$ cat src/rtl/fetch_unit_pkg.sv
// fetch_unit_pkg: shared widths, constants, state enum and decode packet for the fetch front end
package fetch_unit_pkg;
   localparam int XLEN = 32;
   localparam int INSTR_BYTES = 4;
   localparam logic [XLEN-1:0] NOP = 32'h0000_0013;
   typedef enum logic {BOOT, RUN} fetch_state_e;
   typedef struct packed {
      logic [XLEN-1:0] pc;
      logic [XLEN-1:0] instr;
   } if_pkt_t;
   function automatic logic [XLEN-1:0] pc_next(input logic [XLEN-1:0] pc);
      return pc + XLEN'(INSTR_BYTES);
   endfunction
endpackage

$ cat src/rtl/fetch_fifo.sv
// fetch_fifo: synchronous FIFO with flush, DEPTH a power of two, payload type T.
// Ports: clk, rst_n (async low); flush clears contents; push/wdata write;
// pop/rdata read head; empty; count = occupancy.
module fetch_fifo #(
   parameter int DEPTH = 2,
   parameter type T = logic [31:0]
) (
   input  logic                       clk,
   input  logic                       rst_n,
   input  logic                       flush,
   input  logic                       push,
   input  T                           wdata,
   input  logic                       pop,
   output T                           rdata,
   output logic                       empty,
   output logic [$clog2(DEPTH+1)-1:0] count
);
   localparam int AW = $clog2(DEPTH);
   localparam int CW = $clog2(DEPTH+1);
   T mem_q [DEPTH];
   T mem_d [DEPTH];
   logic [AW-1:0] wr_q, wr_d, rd_q, rd_d;
   logic [CW-1:0] cnt_q, cnt_d;
   logic do_push, do_pop;
   always_comb begin
      do_pop = pop && cnt_q != '0;
      do_push = push && (cnt_q != CW'(DEPTH) || do_pop);
      mem_d = mem_q;
      if (do_push) mem_d[wr_q] = wdata;
      wr_d = flush ? '0 : wr_q + AW'(do_push);
      rd_d = flush ? '0 : rd_q + AW'(do_pop);
      cnt_d = flush ? '0 : cnt_q + CW'(do_push) - CW'(do_pop);
   end
   always_ff @(posedge clk or negedge rst_n) begin
      if (!rst_n) begin
         wr_q <= '0;
         rd_q <= '0;
         cnt_q <= '0;
      end else begin
         wr_q <= wr_d;
         rd_q <= rd_d;
         cnt_q <= cnt_d;
      end
   end
   always_ff @(posedge clk) mem_q <= mem_d;
   assign rdata = mem_q[rd_q];
   assign empty = cnt_q == '0;
   assign count = cnt_q;
   a_no_overflow: assert property (@(posedge clk) disable iff (!rst_n)
      !(push && cnt_q == CW'(DEPTH) && !pop));
endmodule

$ cat src/rtl/fetch_unit.sv
// fetch_unit: instruction-fetch front end; owns fetch PC, issues imem requests,
// handles redirects by dropping wrong-path responses, buffers responses for decode.
// Ports: clk, rst_n (async low); redirect_valid/redirect_pc from execute;
// imem_req_valid/ready/addr request channel; imem_rsp_valid/data response channel;
// if_valid/if_ready/if_pc/if_instr/if_pc_plus4 decode channel.
module fetch_unit import fetch_unit_pkg::*; #(
   parameter logic [XLEN-1:0] RESET_PC = 32'h0000_0000,
   parameter int DEPTH = 2
) (
   input  logic            clk,
   input  logic            rst_n,
   input  logic            redirect_valid,
   input  logic [XLEN-1:0] redirect_pc,
   output logic            imem_req_valid,
   input  logic            imem_req_ready,
   output logic [XLEN-1:0] imem_req_addr,
   input  logic            imem_rsp_valid,
   input  logic [XLEN-1:0] imem_rsp_data,
   output logic            if_valid,
   input  logic            if_ready,
   output logic [XLEN-1:0] if_pc,
   output logic [XLEN-1:0] if_instr,
   output logic [XLEN-1:0] if_pc_plus4
);
   localparam int CW = $clog2(DEPTH+1);
   fetch_state_e state_q, state_d;
   logic [XLEN-1:0] fetch_pc_q, fetch_pc_d, tag_pc;
   logic [CW-1:0] discard_q, discard_d, inflight, buf_count;
   logic redir, req_fire, buf_push, tag_empty, buf_empty;
   if_pkt_t head, rsp_pkt;
   always_comb begin
      state_d = (state_q == BOOT) ? RUN : state_q;
      redir = state_q == RUN && redirect_valid;
      imem_req_valid = state_q == RUN && !redirect_valid && int'(inflight) + int'(buf_count) < DEPTH;
      req_fire = imem_req_valid && imem_req_ready;
      // a redirect-cycle response is always wrong-path, as is anything still owed by discard
      buf_push = imem_rsp_valid && !redir && discard_q == '0;
      fetch_pc_d = redir ? redirect_pc & ~32'h3 : req_fire ? pc_next(fetch_pc_q) : fetch_pc_q;
      discard_d = redir ? inflight - CW'(imem_rsp_valid)
                : (imem_rsp_valid && discard_q != '0) ? discard_q - 1'b1 : discard_q;
      rsp_pkt = '{pc: tag_pc, instr: imem_rsp_data};
   end
   always_ff @(posedge clk or negedge rst_n) begin
      if (!rst_n) begin
         state_q <= BOOT;
         fetch_pc_q <= RESET_PC;
         discard_q <= '0;
      end else begin
         state_q <= state_d;
         fetch_pc_q <= fetch_pc_d;
         discard_q <= discard_d;
      end
   end
   // tag-queue occupancy is exactly the number of outstanding requests
   fetch_fifo #(.DEPTH(DEPTH), .T(logic [XLEN-1:0])) u_tag (
      .clk(clk), .rst_n(rst_n), .flush(1'b0), .push(req_fire), .wdata(fetch_pc_q),
      .pop(imem_rsp_valid), .rdata(tag_pc), .empty(tag_empty), .count(inflight)
   );
   fetch_fifo #(.DEPTH(DEPTH), .T(if_pkt_t)) u_buf (
      .clk(clk), .rst_n(rst_n), .flush(redir), .push(buf_push), .wdata(rsp_pkt),
      .pop(if_valid && if_ready), .rdata(head), .empty(buf_empty), .count(buf_count)
   );
   assign imem_req_addr = fetch_pc_q;
   assign if_valid = !buf_empty;
   assign if_pc = if_valid ? head.pc : '0;
   assign if_instr = if_valid ? head.instr : '0;
   assign if_pc_plus4 = if_valid ? pc_next(head.pc) : '0;
   a_credit: assert property (@(posedge clk) disable iff (!rst_n)
      int'(inflight) + int'(buf_count) <= DEPTH);
   a_rsp_has_tag: assert property (@(posedge clk) disable iff (!rst_n)
      !(imem_rsp_valid && tag_empty));
endmodule
$ cat config.mk
export PLATFORM = asap7
export DESIGN_NAME = fetch_unit
export DESIGN_NICKNAME = d
export VERILOG_FILES = /design/src/rtl/fetch_unit_pkg.sv /design/src/rtl/fetch_fifo.sv /design/src/rtl/fetch_unit.sv
export SDC_FILE = /design/constraint.sdc
export NUM_CORES = 1
export LEC_CHECK = 0
export BUFFER_PORTS_ARGS = -buffer_cell BUFx2_ASAP7_75t_R
export CORE_ASPECT_RATIO = 1.2
export CORE_MARGIN = 1
export CORE_UTILIZATION = 25
export CORNER = BC
export CTS_CLUSTER_SIZE = 28
export DETAILED_ROUTE_END_ITERATION = 10
export PLACE_DENSITY = 0.42
export SYNTH_ARGS = -nofsm -noshare
export SYNTH_HDL_FRONTEND = slang
export SYNTH_SLANG_ARGS = --single-unit
$ cat constraint.sdc
# times in ps, capacitances in fF
create_clock -name clk -period 390 [get_ports clk]
set_clock_uncertainty 15 [all_clocks]
set_input_delay 58.5 -clock clk [delete_from_list [all_inputs] [get_ports clk]]
set_output_delay 58.5 -clock clk [all_outputs]
set_load 5 [all_outputs]
==> results of run 1 <==
metal layers:
| metal | global-route usage, % | routed length, um | vias up |
|---|---|---|---|
| M1 | - | - | 4886 |
| M2 | 16.0 | 1890 | 6700 |
| M3 | 12.9 | 1980 | 455 |
| M4 | 1.52 | 273 | 104 |
| M5 | 1.36 | 112 | 0 |
| M6 | 0 | 0 | 0 |
| M7 | 0 | 0 | - |
registers in the layout, indices dropped and copies added, names as in the netlist:
name,count
u_tag.count,2
u_tag.rd_q,1
imem_req_addr,30
u_buf.wr_q,1
u_tag.mem_q,60
state_q,1
u_buf.mem_q,124
u_buf.count,2
discard_q,2
u_buf.rd_q,1
u_tag.wr_q,1
synth_stat cells, types with 4 or more instances:
cell type	instances
OAI21x1	14
DFFHQNx1	184
OA21x2	102
AO221x1	4
AND3x1	30
OR2x2	24
BUFx2	90
INVx1	117
NOR2x1	129
OR4x1	26
OR3x1	69
AND2x2	92
NAND2x1	106
AOI21x1	4
XNOR2x2	17
DFFASRHQNx1	41
OA211x2	42
BUFx3	6
OR5x1	9
AO21x1	179
AO32x1	4
XOR2x2	18
through the flow:
stage          cell area, um2  setup slack, ps  hold slack, ps  setup TNS [ps]
3_5_place_dp              184             27.1            29.5               0
6_report                  202            -8.08            4.57           -81.3
4_1_cts                   200            -24.7          0.0285            -368
2_1_floorplan             168             77.6            26.6               0
5_1_grt                   202            -17.7           0.696            -255
3_3_place_gp              184             28.6            29.6               0
final cells by class:
class	count	area [um2]	area share (%)
multi-input cells	879	85.6	42.4
flip-flops and latches	225	69.2	34.3
repair buffers	324	27.4	13.6
well taps	208	6.07	3.01
clock buffers	21	5.77	2.86
inverters	118	5.21	2.58
tie cells	48	2.10	1.04
clock inverters	5	0.467	0.231
final timing paths:
kind                       slack (ps)                end              start  depth (start not counted)
max in group asynchronous         307       discard_q[0]              rst_n                          2
min in group asynchronous          11  imem_req_addr[30]              rst_n                          2
hold / removal                      5    u_buf.mem_q[80]  imem_rsp_data[16]                          3
setup / recovery                   -8    if_pc_plus4[28]         u_buf.rd_q                          8
hold reg to reg                    30     u_buf.mem_q[2]     u_buf.mem_q[2]                          2
setup reg to reg                   94  imem_req_addr[16]     u_tag.count[0]                          7
critical path: stages, from the launching register on:
cell and delay [ps]:
DFFASRHQNx1 49, BUFx10 23, OR4x1 22, OA31x2 22
OR4x2 40, OR4x2 41, OR4x1 30, NAND2x1 9
BUFx3 18
power groups by stage:
stage / registers [mW] / clock network (mW) / logic, mW
floorplan: 1.85 / 0 / 1.83
global placement: 1.89 / 0 / 2.11
detailed placement: 1.89 / 0 / 2.12
CTS: 1.86 / 0.782 / 2.24
global route: 1.88 / 0.807 / 2.37
finish: 1.85 / 0.763 / 2.25
timing repair:
| item | CTS | global route |
|---|---|---|
| gates cloned | 5 | 0 |
| hold endpoints to repair | 78 | 0 |
| setup endpoints to repair | 22 | 31 |
| resized for setup | 97 | 13 |
| pin swaps | 16 | 27 |
| hold buffers | 74 | 0 |
| setup buffers | 16 | 13 |
cells by family after synthesis:
group / synth area share (%)
compound gates: 20.8
xor+xnor: 3.48
buf+inv: 7.70
flops: 41.6
other cells: 0.0527
simple gates: 26.3
==> flow_summary.json, run 1 <==
{
  "status": "finished with violations",
  "violations": "negative setup slack",
  "grt_usage_pct": 6.53,
  "finalCriticalPeriod_ps": 398,
  "cts.sinks": 225,
  "yosysWarnings": 1,
  "final_common_cell": "BUFx2",
  "pin_count": 200,
  "final_layout_size_suffix_gt1_share_pct": 40.7,
  "synth_top_area_share_pct": 32.3,
  "worst_slew_pin_slew_ps": 167,
  "clk_latency_ps": 67,
  "setup_viol_count_final": 15,
  "coreArea_um2": 660,
  "comb_power_share_pct": 46.2,
  "die_area_um2": 772,
  "cts_tree": "built",
  "critPathLaunchType": "flip-flop",
  "drt-initial-drc-count": 238,
  "die_h_um": 30.2,
  "seqPwrFrac_pct": 38.1,
  "p_leak_nw": 128,
  "critPathArrivalTime_ps": 325,
  "avgRoutedWirePerCell_um": 2.32,
  "min_path_type": "input pin to flip-flop",
  "pwr-share-clk_pct": 15.7,
  "cts_inserted_buffers": 15,
  "finalCritPeriodShare_pct": 102,
  "via_per_inst": 6.64,
  "synth_ff_type": "DFFHQNx1",
  "avgSynthCellArea_um2": 0.126,
  "grt_pass1_wl_um": 6470,
  "grt_pass1_vias": 11400,
  "ys_ff_latch": 225,
  "layout_common_cells": "BUFx2 (242), DFFHQNx1 (184), AO21x1 (176)",
  "swShare_pct": 35.3,
  "routed_wl_um": 4250,
  "area_growth_pct": 21.5,
  "grt_overflow_total": 0,
  "cp_max_fo": 7,
  "irDropWorstVdd_mv": 5.50,
  "fin_util_pct": 30.6,
  "fin_ws_ps": -8.08,
  "start_util_pct": 25.2,
  "core.rowCount": 104,
  "die_x_um": 25.5,
  "first_pass_iters": 4,
  "p_int_mw": 3.15,
  "drv_slew": 0,
  "ys_types": 34,
  "clockBufferDepth": 3,
  "ant_nets": 0,
  "drc_errors": 0,
  "layout.nets": 1681,
  "n_antenna_cell": 0,
  "num_vias": 12100,
  "syn_area_um2": 166,
  "worstSetupEndpointType": "output pin",
  "max_clock_freq_ghz": 2.51,
  "maxCapViolCount": 0,
  "power_mw": 4.87,
  "grt_max_degree": 61,
  "placed_cells": 1696,
  "clk_pin_slew_ps": 13,
  "async_flop_share_pct": 18.2,
  "yosys-top-cells-area": "DFFHQNx1 (32%), AO21x1 (9.4%), DFFASRHQNx1 (9.4%), NOR2x1 (6.8%), OA21x2 (6.3%)",
  "worst_ep_required_time_ps": 317,
  "finalHoldViolCount": 0,
  "yosysTopAreaCell": "DFFHQNx1",
  "p_per_area_nw_per_um2": 24100,
  "path_class": "flip-flop to output pin",
  "cts-root-buf": "BUFx8",
  "io_buffers": 191,
  "grt_setup_unrepaired": "yes",
  "layout.cells.non_filler": 1828,
  "syn_inst": 1323,
  "yosysSeqAreaShare_pct": 41.6,
  "hpwl_um": 2980,
  "nFillCells": 3174,
  "place.gp.congestion": 0.541,
  "htreeDepth": 1,
  "p_switching_mw": 1.72,
  "maxSlewHeadroom_pct": 47.8
}
No activity file was read; power rests on OpenSTA's default activity.
==> inputs of run 2 (changes only) <==
BUFFER_PORTS_ARGS = -buffer_cell BUFx3_ASAP7_75t_R   (was -buffer_cell BUFx2_ASAP7_75t_R)
==> run 2 against run 1 <==
  * The run still ends with negative setup slack unresolved
  * Power fell by 0.38%
  * Setup slack got worse by 2.3 ps
  * Routed wire length fell by 0.99%
  * Hold slack got worse by 0.53 ps
  * Clock power fell by 9.8%
  * Non-clock buffer count rose by 15
  * Global-route usage fell by 0.18 points
  * Via count rose by 0.77%
  * Sequential cell count did not move
  * Cell area rose by 1.2%
  * Largest power group unchanged
==> flow_summary.json, run 2 (synthesis results as in run 1) <==
{
  "cts_tree": "built",
  "r2r-end": "imem_req_addr[22]",
  "routed_wl_um": 4210,
  "grt_usage_pct": 6.35,
  "core.rowCount": 104,
  "r2r_cells": 7,
  "r2r_start": "u_tag.count[0]",
  "wl_m4_um": 267,
  "cts.sinks": 225,
  "worst_ep_required_time_ps": 317,
  "crit_slowest_cell": "DFFASRHQNx1",
  "die_h_um": 30.2,
  "max_clock_freq_ghz": 2.50,
  "p_leak_nw": 131,
  "grt_pass1_wl_um": 6310,
  "worst-r2r-setup-slack_ps": 89,
  "finalCriticalPeriod_ps": 400,
  "hpwl_um": 2970,
  "pin_count": 200,
  "critPathLaunchType": "flip-flop",
  "tns_ps": -95.5,
  "avgRoutedWirePerCell_um": 2.28,
  "worst_slew_pin_slew_ps": 137,
  "n_antenna_cell": 0,
  "hold_start": "imem_rsp_data[16]",
  "coreArea_um2": 660,
  "irDropWorstVdd_mv": 6.27,
  "clockBufferDepth": 3,
  "p_per_area_nw_per_um2": 23700,
  "maxCapViolCount": 0,
  "min_path_type": "input pin to flip-flop",
  "die_x_um": 25.5,
  "dp_slack_ps": 30.6,
  "maxSlewHeadroom_pct": 57.2,
  "fin_util_pct": 31.0,
  "start_util_pct": 25.2,
  "grt_max_degree": 64,
  "ant_nets": 0,
  "drt-initial-drc-count": 190,
  "place.gp.congestion": 0.543,
  "drc_errors": 0,
  "htreeDepth": 1,
  "regMostFlops": "u_buf.mem_q",
  "status": "finished with violations",
  "layout_common_cells": "BUFx3 (211), DFFHQNx1 (184), AO21x1 (175)",
  "finalHoldViolCount": 0,
  "hold_end": "u_buf.mem_q[80]",
  "violations": "negative setup slack",
  "cts-root-buf": "BUFx8",
  "setup_viol_count_final": 13,
  "wl_m2_um": 1910,
  "path_class": "flip-flop to output pin",
  "io_buffers": 191,
  "largest_reg_flops": 124,
  "route.m3.wl_um": 1920,
  "drv_slew": 0,
  "final_layout_size_suffix_gt1_share_pct": 41.3,
  "area_growth_pct": 22.9,
  "layout.nets": 1696,
  "fin_ws_ps": -10.3,
  "cp_max_fo": 6,
  "finalCritPeriodShare_pct": 103,
  "die_area_um2": 772,
  "clk_pin_slew_ps": 14,
  "path_cells": "BUFx6f > BUFx12f > BUFx12f > AND2x4 > AO21x2 > OR4x1 > OR4x2 > OR4x1 > NAND2x1 > BUFx3",
  "worstSetupEndpointType": "output pin",
  "grt_setup_unrepaired": "yes",
  "critPathArrivalTime_ps": 327,
  "cp_slowest_stage_delay_ps": 48,
  "worstHoldPathCells": 3,
  "num_vias": 12200,
  "first_pass_iters": 4,
  "clk_latency_ps": 66,
  "via_per_inst": 6.64,
  "cts_inserted_buffers": 15,
  "grt_pass1_vias": 11300,
  "final_common_cell": "BUFx3",
  "grt_overflow_total": 0
}
## run 2: cell types whose count changed in the layout (fill, tap and decap cells not counted), sizes merged
cell	before	now
BUF	345	362
INV	123	121
## run 2: worst max-delay path: cells and delay by family, from the launching register on
kind | cells | cell delay [ps]
compound gates | 1 | 19
simple gates | 5 | 124
buf+inv | 4 | 66
flops | 1 | 48
## run 2: final cells by class
class / count / area (um2)
Inverter: 118 / 5.26
Sequential cell: 225 / 69.2
Clock buffer: 23 / 5.04
Tie cell: 48 / 2.10
Multi-Input combinational cell: 879 / 85.3
Timing Repair Buffer: 339 / 30.8
Clock inverter: 3 / 0.365
Fill cell: 3146 / 455
Tap cell: 208 / 6.07
## run 2: metal layers
layer | share of wire [%] | vias up | track usage, %
M7 | 0 | - | 0
M2 | 45 | 6746 | 16.0
M4 | 6.3 | 93 | 1.40
M1 | - | 4917 | -
M6 | 0 | 0 | 0
M3 | 46 | 482 | 12.2
M5 | 2.7 | 0 | 1.41
## run 2: metrics by stage
step                hold WS, ps  instance area, um2  std cells  power [mW]
global route             0.0705                 204       1843        5.03
finish                     4.04                 204       1843        4.85
detailed placement         29.5                 187       1696        4.05
global placement           29.6                 187       1696        4.04
floorplan                  26.6                 168       1369        3.68
CTS                      0.0304                 202       1831        4.84
## run 2: worst max path at each step
stage / start / end / slack (ps) / cells past startpoint
5_1_grt: u_buf.rd_q / if_pc_plus4[29] / -20 / 10
3_5_place_dp: u_buf.rd_q / if_pc_plus4[27] / 31 / 8
4_1_cts: u_buf.rd_q / if_pc_plus4[28] / -13 / 10
6_report: u_buf.rd_q / if_pc_plus4[28] / -10 / 10
2_1_floorplan: u_buf.rd_q / if_pc_plus4[28] / 78 / 9
3_3_place_gp: u_buf.rd_q / if_pc_plus4[27] / 31 / 9
## run 2: power by group
part           internal [mW]  leakage [nW]  total [mW]  switching [mW]
logic                   1.21          93.1        2.28            1.08
registers               1.57          32.6        1.88           0.305
clock network          0.356          5.13       0.688           0.332
total                   3.13           131        4.85            1.71
## run 2: what timing repair did
action,in CTS,in global routing
hold buffers,90,2
hold endpoints to repair,135,2
pin swaps,18,17
gates cloned,3,1
setup buffers,16,9
setup endpoints to repair,48,46
resized for setup,58,18
